### src/rtl/pseudo_spi_rx_intf_pkg.sv
`default_nettype none
// ============================================================================
// Package     : DEFINE_CPU
// Description : Shared constants for the pseudo-SPI receive interface:
//               default bus widths and receive FSM state encodings.
// Revision    : 1.0 - initial release
// ============================================================================
package DEFINE_CPU;

    // Default widths for the SRAM port and the frame length field
    localparam int c_MEM_DATA_W = 8;
    localparam int c_MEM_ADDR_W = 10;
    localparam int c_DATA_LEN_W = 8;

    // Receive FSM encodings
    localparam int              c_STATE_W  = 2;
    localparam logic [1:0]      c_ST_IDLE  = 2'd0;
    localparam logic [1:0]      c_ST_ARMED = 2'd1;
    localparam logic [1:0]      c_ST_WRITE = 2'd2;
    localparam logic [1:0]      c_ST_DONE  = 2'd3;

endpackage
`default_nettype wire

### src/rtl/pseudo_spi_rx_intf_sync.sv
`default_nettype none
// ============================================================================
// Module      : spi_rx_sync
// Description : Two-flop synchronizer for one asynchronous serial input,
//               followed by a rising-edge detector on the synchronized copy.
//               Every serial input uses one instance so all of them carry the
//               same latency.
// Revision    : 1.0 - initial release
// ============================================================================
module spi_rx_sync
    import DEFINE_CPU::*;
(
    input  logic clk,
    input  logic rst_n,
    input  logic i_din,
    output logic o_sync,
    output logic o_rise
);

    logic meta_q, meta_d;
    logic sync_q, sync_d;
    logic prev_q, prev_d;

    // Shift the raw input through the metastability stage, sync stage and history stage
    always_comb begin
        meta_d = i_din;
        sync_d = meta_q;
        prev_d = sync_q;
    end

    // Synchronizer and edge-history flops, cleared by reset
    always_ff @(posedge clk) begin
        if (!rst_n) begin
            meta_q <= 1'b0;
            sync_q <= 1'b0;
            prev_q <= 1'b0;
        end else begin
            meta_q <= meta_d;
            sync_q <= sync_d;
            prev_q <= prev_d;
        end
    end

    assign o_sync = sync_q;
    assign o_rise = sync_q & ~prev_q;

endmodule
`default_nettype wire

### src/rtl/pseudo_spi_rx_intf.sv
`default_nettype none
// ============================================================================
// Module      : pseudo_spi_rx_intf
// Description : Receives bytes over a two-phase pseudo-SPI link (SCLK1 samples
//               SI into a master latch, SCLK2 commits it into the shift
//               register) and writes each completed byte into an SRAM port.
//               BGN arms a frame, LAT terminates it early.
// Options     : PSEUDO_SPI_RX_CKSUM_EN adds output cksum, the XOR of every
//               byte written in the current frame.
// Revision    : 1.0 - initial release
// ============================================================================
module pseudo_spi_rx_intf
    import DEFINE_CPU::*;
#(
    parameter int MEMORY_DATA_WIDTH = c_MEM_DATA_W,
    parameter int MEMORY_ADDR_WIDTH = c_MEM_ADDR_W,
    parameter int RESERVED_DATA_LEN = c_DATA_LEN_W
) (
    input  logic                         CLK,
    input  logic                         RST_N,
    input  logic                         BGN,
    input  logic [MEMORY_ADDR_WIDTH-1:0] ADDR_BGN,
    input  logic [RESERVED_DATA_LEN-1:0] DATA_LEN,
    input  logic                         SCLK1,
    input  logic                         SCLK2,
    input  logic                         LAT,
    input  logic                         SI,
    output logic                         CEN,
    output logic                         WEN,
    output logic [MEMORY_ADDR_WIDTH-1:0] A,
    output logic [MEMORY_DATA_WIDTH-1:0] D,
    output logic                         spi_MUX,
    output logic                         rx_is_done,
    output logic                         frame_err,
    output logic [RESERVED_DATA_LEN-1:0] byte_cnt
`ifdef PSEUDO_SPI_RX_CKSUM_EN
    ,
    output logic [MEMORY_DATA_WIDTH-1:0] cksum
`endif
);

    localparam int c_BIT_CNT_W = $clog2(MEMORY_DATA_WIDTH);
    localparam logic [c_BIT_CNT_W-1:0] c_LAST_BIT = c_BIT_CNT_W'(MEMORY_DATA_WIDTH - 1);

    // ------------------------------------------------------------------
    // Serial input synchronizers
    // ------------------------------------------------------------------
    logic w_sclk1_rise, w_sclk2_rise, w_lat_rise, w_si_sync;
    logic w_sclk1_lvl_unused, w_sclk2_lvl_unused, w_lat_lvl_unused, w_si_rise_unused;

    spi_rx_sync u_sync_sclk1 (
        .clk    (CLK),
        .rst_n  (RST_N),
        .i_din  (SCLK1),
        .o_sync (w_sclk1_lvl_unused),
        .o_rise (w_sclk1_rise)
    );

    spi_rx_sync u_sync_sclk2 (
        .clk    (CLK),
        .rst_n  (RST_N),
        .i_din  (SCLK2),
        .o_sync (w_sclk2_lvl_unused),
        .o_rise (w_sclk2_rise)
    );

    spi_rx_sync u_sync_lat (
        .clk    (CLK),
        .rst_n  (RST_N),
        .i_din  (LAT),
        .o_sync (w_lat_lvl_unused),
        .o_rise (w_lat_rise)
    );

    // SI goes through an identical synchronizer so it lines up with SCLK1
    spi_rx_sync u_sync_si (
        .clk    (CLK),
        .rst_n  (RST_N),
        .i_din  (SI),
        .o_sync (w_si_sync),
        .o_rise (w_si_rise_unused)
    );

    // ------------------------------------------------------------------
    // State and datapath registers
    // ------------------------------------------------------------------
    logic [c_STATE_W-1:0]         state_q, state_d;
    logic                         bgn_q, bgn_d;
    logic                         master_q, master_d;
    logic [MEMORY_DATA_WIDTH-1:0] shift_q, shift_d;
    logic [c_BIT_CNT_W-1:0]       bit_cnt_q, bit_cnt_d;
    logic [MEMORY_ADDR_WIDTH-1:0] addr_q, addr_d;
    logic [MEMORY_ADDR_WIDTH-1:0] a_q, a_d;
    logic [MEMORY_DATA_WIDTH-1:0] d_q, d_d;
    logic [RESERVED_DATA_LEN-1:0] len_q, len_d;
    logic [RESERVED_DATA_LEN-1:0] byte_cnt_q, byte_cnt_d;
    logic                         frame_err_q, frame_err_d;
    logic                         lat_pend_q, lat_pend_d;
`ifdef PSEUDO_SPI_RX_CKSUM_EN
    logic [MEMORY_DATA_WIDTH-1:0] cksum_q, cksum_d;
`endif

    logic                         w_bgn_rise;
    logic                         w_byte_done;
    logic                         w_last_byte;
    logic [MEMORY_DATA_WIDTH-1:0] w_byte;

    assign w_bgn_rise  = BGN & ~bgn_q;
    assign w_byte      = {shift_q[MEMORY_DATA_WIDTH-2:0], master_q};
    assign w_byte_done = w_sclk2_rise && (bit_cnt_q == c_LAST_BIT);
    assign w_last_byte = (byte_cnt_q + RESERVED_DATA_LEN'(1)) == len_q;

    // FSM state register; BGN held high through reset must not look like a rise
    always_ff @(posedge CLK) begin
        if (!RST_N) begin
            state_q <= c_ST_IDLE;
        end else begin
            state_q <= state_d;
        end
    end

    // FSM next-state logic; BGN low forces IDLE from every state
    always_comb begin
        state_d = state_q;
        case (state_q)
            c_ST_IDLE: begin
                if (w_bgn_rise) begin
                    state_d = (DATA_LEN == '0) ? c_ST_DONE : c_ST_ARMED;
                end
            end
            c_ST_ARMED: begin
                if (!BGN) begin
                    state_d = c_ST_IDLE;
                end else if (w_byte_done) begin
                    state_d = c_ST_WRITE;
                end else if (w_lat_rise) begin
                    state_d = c_ST_DONE;
                end
            end
            c_ST_WRITE: begin
                if (!BGN) begin
                    state_d = c_ST_IDLE;
                end else if (w_last_byte || lat_pend_q || w_lat_rise) begin
                    state_d = c_ST_DONE;
                end else begin
                    state_d = c_ST_ARMED;
                end
            end
            c_ST_DONE: begin
                if (!BGN) begin
                    state_d = c_ST_IDLE;
                end
            end
            default: state_d = c_ST_IDLE;
        endcase
    end

    // FSM outputs: SRAM strobes only in WRITE, ownership from ARMED to DONE
    always_comb begin
        CEN        = (state_q != c_ST_WRITE);
        WEN        = (state_q != c_ST_WRITE);
        spi_MUX    = (state_q != c_ST_IDLE);
        rx_is_done = (state_q == c_ST_DONE);
        A          = a_q;
        D          = d_q;
        frame_err  = frame_err_q;
        byte_cnt   = byte_cnt_q;
`ifdef PSEUDO_SPI_RX_CKSUM_EN
        cksum      = cksum_q;
`endif
    end

    // Datapath next values: frame setup on BGN rise, bit assembly in ARMED,
    // address/count advance on the cycle the write strobe is presented
    always_comb begin
        bgn_d       = BGN;
        master_d    = master_q;
        shift_d     = shift_q;
        bit_cnt_d   = bit_cnt_q;
        addr_d      = addr_q;
        a_d         = a_q;
        d_d         = d_q;
        len_d       = len_q;
        byte_cnt_d  = byte_cnt_q;
        frame_err_d = frame_err_q;
        lat_pend_d  = lat_pend_q;
`ifdef PSEUDO_SPI_RX_CKSUM_EN
        cksum_d     = cksum_q;
`endif

        if (w_sclk1_rise) begin
            master_d = w_si_sync;
        end

        if (w_bgn_rise) begin
            addr_d      = ADDR_BGN;
            len_d       = DATA_LEN;
            byte_cnt_d  = '0;
            bit_cnt_d   = '0;
            frame_err_d = 1'b0;
            lat_pend_d  = 1'b0;
`ifdef PSEUDO_SPI_RX_CKSUM_EN
            cksum_d     = '0;
`endif
        end

        if ((state_q == c_ST_ARMED) && BGN) begin
            if (w_sclk2_rise) begin
                shift_d   = w_byte;
                bit_cnt_d = bit_cnt_q + c_BIT_CNT_W'(1);
            end
            if (w_byte_done) begin
                // A LAT rise landing with the final bit still lets that byte through
                a_d        = addr_q;
                d_d        = w_byte;
                bit_cnt_d  = '0;
                lat_pend_d = w_lat_rise;
            end else if (w_lat_rise) begin
                // Any bits already committed mean the frame was cut mid-byte
                frame_err_d = (bit_cnt_q != '0) || w_sclk2_rise;
            end
        end

        if (state_q == c_ST_WRITE) begin
            addr_d     = addr_q + MEMORY_ADDR_WIDTH'(1);
            byte_cnt_d = byte_cnt_q + RESERVED_DATA_LEN'(1);
            lat_pend_d = 1'b0;
`ifdef PSEUDO_SPI_RX_CKSUM_EN
            cksum_d    = cksum_q ^ d_q;
`endif
        end
    end

    // Datapath registers
    always_ff @(posedge CLK) begin
        if (!RST_N) begin
            bgn_q       <= 1'b1;
            master_q    <= 1'b0;
            shift_q     <= '0;
            bit_cnt_q   <= '0;
            addr_q      <= '0;
            a_q         <= '0;
            d_q         <= '0;
            len_q       <= '0;
            byte_cnt_q  <= '0;
            frame_err_q <= 1'b0;
            lat_pend_q  <= 1'b0;
`ifdef PSEUDO_SPI_RX_CKSUM_EN
            cksum_q     <= '0;
`endif
        end else begin
            bgn_q       <= bgn_d;
            master_q    <= master_d;
            shift_q     <= shift_d;
            bit_cnt_q   <= bit_cnt_d;
            addr_q      <= addr_d;
            a_q         <= a_d;
            d_q         <= d_d;
            len_q       <= len_d;
            byte_cnt_q  <= byte_cnt_d;
            frame_err_q <= frame_err_d;
            lat_pend_q  <= lat_pend_d;
`ifdef PSEUDO_SPI_RX_CKSUM_EN
            cksum_q     <= cksum_d;
`endif
        end
    end

endmodule
`default_nettype wire

### config.mk
export PLATFORM = ihp-sg13g2
export DESIGN_NAME = pseudo_spi_rx_intf
export DESIGN_NICKNAME = d
export VERILOG_FILES = /design/src/rtl/pseudo_spi_rx_intf_pkg.sv /design/src/rtl/pseudo_spi_rx_intf_sync.sv /design/src/rtl/pseudo_spi_rx_intf.sv
export SDC_FILE = /design/constraint.sdc
export NUM_CORES = 1
export LEC_CHECK = 0
export BUFFER_PORTS_ARGS = -buffer_cell sg13g2_buf_2
export CORE_UTILIZATION = 35
export CTS_CLUSTER_DIAMETER = 200
export DETAILED_ROUTE_END_ITERATION = 7
export GPL_ROUTABILITY_DRIVEN = 0
export HOLD_SLACK_MARGIN = 0.03
export SKIP_CTS_REPAIR_TIMING = 1
export SYNTH_ARGS = -nofsm -noshare
export SYNTH_HDL_FRONTEND = slang
export SYNTH_SLANG_ARGS = --single-unit
### constraint.sdc
create_clock -name CLK -period 1.2 [get_ports CLK]
set_input_delay 0.18 -clock CLK [delete_from_list [all_inputs] [get_ports CLK]]
set_output_delay 0.18 -clock CLK [all_outputs]
set_load 0.01 [all_outputs]
==> After elaboration in Yosys (flattened, before gate mapping) <==
Index checks and enable logic that the tools add are counted.
{ "op_classes": {"add_sub_neg": 3, "n_eq_ne": 9, "muxes": 24, "bitwise_logic": 9, "reduce_logical": 14} }
{ "ops": {"columns": ["operator", "n"], "rows": [
  ["$mux 10", 2],
  ["$mux 2", 8],
  ["$mux 8", 2],
  ["$mux 3", 4],
  ["$add 10x1->10 const B", 1],
  ["$add 8x1->8 const B", 1],
  ["$eq 8x8->1", 1],
  ["$logic_not 8->1", 1],
  ["$pmux 2 s4", 1],
  ["$mux 1", 7],
  ["$ne 2x2->1 const B", 3],
  ["$not 1->1", 5],
  ["$and 1x1->1", 4],
  ["$eq 2x2->1 const B", 2],
  ["$ne 4x4->1 const B", 1],
  ["$reduce_and 2->1", 2],
  ["$reduce_bool 2->1", 2],
  ["$add 3x1->3 const B", 1],
  ["$eq 3x3->1 const B", 1],
  ["$logic_or 1x1->1", 3],
  ["$reduce_and 3->1", 1],
  ["$reduce_bool 3->1", 1],
  ["$eq 2x1->1 const B", 1],
  ["$logic_and 1x1->1", 2],
  ["2 further kinds", 2]
]} }
{ "word_totals": {"reg_bits": 71, "inputBits": 25, "out_inout_bits": 31, "wordCells": 82} }

==> Depth between registers and ports, before layout <==
{ "depth": {"depth_word": 7, "mapped_depth": 8, "depth_no_buf": 8} }

==> By module <==
Synthesis repeated with hierarchy kept, for this count alone.
{ "unflattened": {"cells_unflattened": 386, "area_unflattened_um2": 6364.6} }
{ "by_module_without_submodules": {"columns": ["mod", "n_inst", "cells_per_inst", "area_each_um2", "seq_area_each_um2"], "rows": [
  ["pseudo_spi_rx_intf", 1, 354, 5588.0, 2939.3],
  ["spi_rx_sync", 4, 8, 194.1, 147.0]
]} }

==> Worst setup path after synthesis <==
OpenSTA, ideal clock, no wires.
{ "synth_timing": {"path_type": "register to register", "start": "reg byte_cnt_q[0], in the netlist byte_cnt[0]", "end": "reg state_q[1]", "setup_ns": 0.138, "t_arrival_ns": 1.130, "t_required_ns": 1.062, "slack_ns": -0.068, "stages_incl_launch_ff": 8, "path_buffers": 1, "path_cell_list": "dfrbpq_1 and3_1 buf_8 nand4_1 or4_1 nand4_1 nand3b_1 a221oi_1"} }
{ "synth_between": {"elab_chain_len": 7} }
{ "synth_lines": {"columns": ["element", "line_no", "text"], "rows": [
  ["start, declared", "pseudo_spi_rx_intf.sv:96", "logic [RESERVED_DATA_LEN-1:0] byte_cnt_q, byte_cnt_d;"],
  ["start signal, assigned", "pseudo_spi_rx_intf.sv:260", "byte_cnt_q <= byte_cnt_d;"],
  ["$add 8x1->8", "pseudo_spi_rx_intf.sv:111", "assign w_last_byte = (byte_cnt_q + RESERVED_DATA_LEN'(1)) == len_q;"],
  ["$eq 8x8->1", "pseudo_spi_rx_intf.sv:111", null],
  ["$logic_or 1x1->1 (2 in a row)", "pseudo_spi_rx_intf.sv:143", "end else if (w_last_byte || lat_pend_q || w_lat_rise) begin"],
  ["$mux 2", "pseudo_spi_rx_intf.sv:143", null],
  ["$mux 2", "pseudo_spi_rx_intf.sv:141", "if (!BGN) begin"],
  ["$pmux 2 s4", "pseudo_spi_rx_intf.sv:125", "case (state_q)"],
  ["end signal, assigned", "pseudo_spi_rx_intf.sv:116", "state_q <= c_ST_IDLE;"],
  ["end signal, assigned", "pseudo_spi_rx_intf.sv:118", "state_q <= state_d;"],
  ["end, declared", "pseudo_spi_rx_intf.sv:87", "logic [c_STATE_W-1:0] state_q, state_d;"]
]} }
No other way between the ends.
A chain may end at the register's enable or synchronous reset.

==> Final worst setup path <==
Same ends and word-level chain as after synthesis.

==> metrics <==
status complete, but fails checks; failing checks max-fanout violations; final wirelength approximately 12000 um; Clock Sinks just over 70; Synthesis Warnings 1; gr ovfl total 0; max-cap viol count 0; Synth Instances 382; number of diodes 0; DIE HEIGHT 169.2 um; dominant synthesized flop cell dfrbpq_1; Root Driver buf_4; DRC errors left 0; Worst slew margin 91.04%; via count 3125; utilization after layout about 47%; Rows 35; vias per cell 5.369; first-pass GRT wire length 19490 um; Final Cell Area 8301 um^2; Netlist cell types 32; CP max FO 7; clock power share 32.4%; initial antenna violation count 0; GRT Resource Usage Total 6.002%; largest net degree at the start of global routing 17; maximum VDD drop between 0.004 and 0.005 V; Seq/Total Area, Yosys 55.18%; Wirelength per Cell 21.21 um; clk slew on worst S/H paths 0.03 ns; Worst Setup Start Kind flip-flop; drt initial violations around 170; syn_area_per_cell approximately 17 um^2; die extent in x roughly 170 um; skew final between 0.003 and 0.004 ns; Slew @ Worst Pin between 0.2 and 0.25 ns; share of layout cells above drive strength 1 16.49%; total power 5.271 mW; cell area after placement roughly 7500 um^2; Flop pwr share 62.2%; Pint 4.412 mW; port bufs 55; RSZ-0062 raised after global routing yes; synth top area cells dfrbpq_1, a21oi_1, nand2_1; nets@finish 600; Worst Path Required 1.40 ns; clk buf depth 2; TritonCTS clock tree built; max-fanout violation count 1; PnR worst setup slack 0.02711 ns; initial core utilization between 30% and 40%; htree depth 4; tap cells 0; Synth Cell Area 6303 um^2; PwrDens 635.0 nW/um^2; DRT antenna net count 0; top-count cell post-synth dfrbpq_1; Min-Delay Path Class primary input to flip-flop; Final Cycle Share between 90% and 100%; FMAX 852.6 MHz; post-synth top area share 55.18%; P_leak 625.3 nW; Final min period 1.173 ns; WP data arrival 1.37 ns; register bit total from synthesis 71; CTS Buf Count 17; Logic pwr share 5.4%; Die Footprint 28630 um^2; vias in the first global route 3139; final-report hold violation count 0; Post-synth top cells dfrbpq_1, nand2_1, a21oi_1; DP HPWL 9376 um; NetSw 0.8586 mW; max-slew violation count 0; P&R area growth vs syn 31.69%; Worst-Skew Late Latency between 0.3 and 0.4 ns; # setup viols final 0; Critical Path Sink Type flip-flop; Top Ports 56; pre-CTS setup slack 0.004302 ns; Hold WS 0.03979 ns; Sw Share between 10% and 20%; WS Path Type flip-flop to flip-flop; DRT Pass-1 Iters 4; cell accounting for the most synthesized area dfrbpq_1; area of the core 17720 um^2
routing by layer:
layer | share of wire (%) | vias up | track usage, % | wire length, um
Metal5 | 0 | - | 0 | 0
Metal2 | 56 | 1377 | 15.22 | 6893
Metal3 | 42 | 49 | 9.417 | 5219
Metal4 | 1.9 | 0 | 0 | 231
Metal1 | - | 1699 | - | -
final timing paths:
path,cells past startpoint,slack (ns),from,end
setup / recovery,7,0.03,byte_cnt[0],state_q[1]
hold / removal,3,0.04,ADDR_BGN[6],addr_q[6]
setup reg to reg,7,0.03,byte_cnt[0],state_q[1]
hold reg to reg,1,0.26,u_sync_si.meta_q,u_sync_si.o_sync
power groups by stage:
stage	clock network (mW)	logic (mW)	registers, mW
2_1_floorplan	0	0.140	3.31
3_3_place_gp	0	0.234	3.31
3_5_place_dp	0	0.237	3.31
4_1_cts	1.74	0.238	3.28
5_1_grt	1.85	0.318	3.28
6_report	1.71	0.284	3.28
final cells by class:
type	count	area, um^2
Multi-Input combinational cell	280	2591
Tie cell	71	515.3
Sequential cell	71	3487
Clock buffer	17	391.9
Inverter	9	52.62
Clock inverter	9	48.99
Fill cell	1076	9417
Timing Repair Buffer	125	1214
cell usage in the layout (no fill, tap or decap), types with 13 or more instances in the layout:
cell | synthesis | layout
nand3_1 | 13 | 13
inv_1 | 9 | 16
a21oi_1 | 56 | 56
dfrbpq_1 | 71 | 66
buf_2 | 1 | 63
tiehi | 1 | 71
buf_1 | 17 | 44
buf_8 | 1 | 20
o21ai_1 | 36 | 36
nand2_1 | 66 | 66
nor2_1 | 24 | 23
and2_1 | 15 | 15
dlygate4sd3_1 | 0 | 14
registers in the layout, summed over array words and instances, names as in the netlist, 2 cells and up:
signal	count
state_q	2
bit_cnt_q	3
len_q	8
A	10
shift_q	7
D	8
byte_cnt	8
addr_q	10
worst max-delay path, cell delays in order (launching register included):
cell and delay [ns]:
dfrbpq_2 0.19, and3_2 0.19, buf_1 0.10, mux2_1 0.15, or3_1 0.13, nand3_1 0.05
nand3b_1 0.10, a221oi_1 0.13
metrics by stage:
step           instances   TNS (ns)
4_1_cts              561    -0.3416
3_3_place_gp         535          0
5_1_grt              582   -0.07404
2_1_floorplan        452  -0.005475
6_report             582          0
3_5_place_dp         535          0
cells by family (layout without fill, tap and decap cells):
kind of cell,after synthesis,in the layout,synth area share [%]
xor+xnor,6,6,1.382
flops,71,71,55.18
compound gates,103,103,15.46
buf+inv,30,160,3.713
other cells,1,71,0.1151
simple gates,165,165,22.42
mux,6,6,1.727
Power figures use the tool's default switching activity.
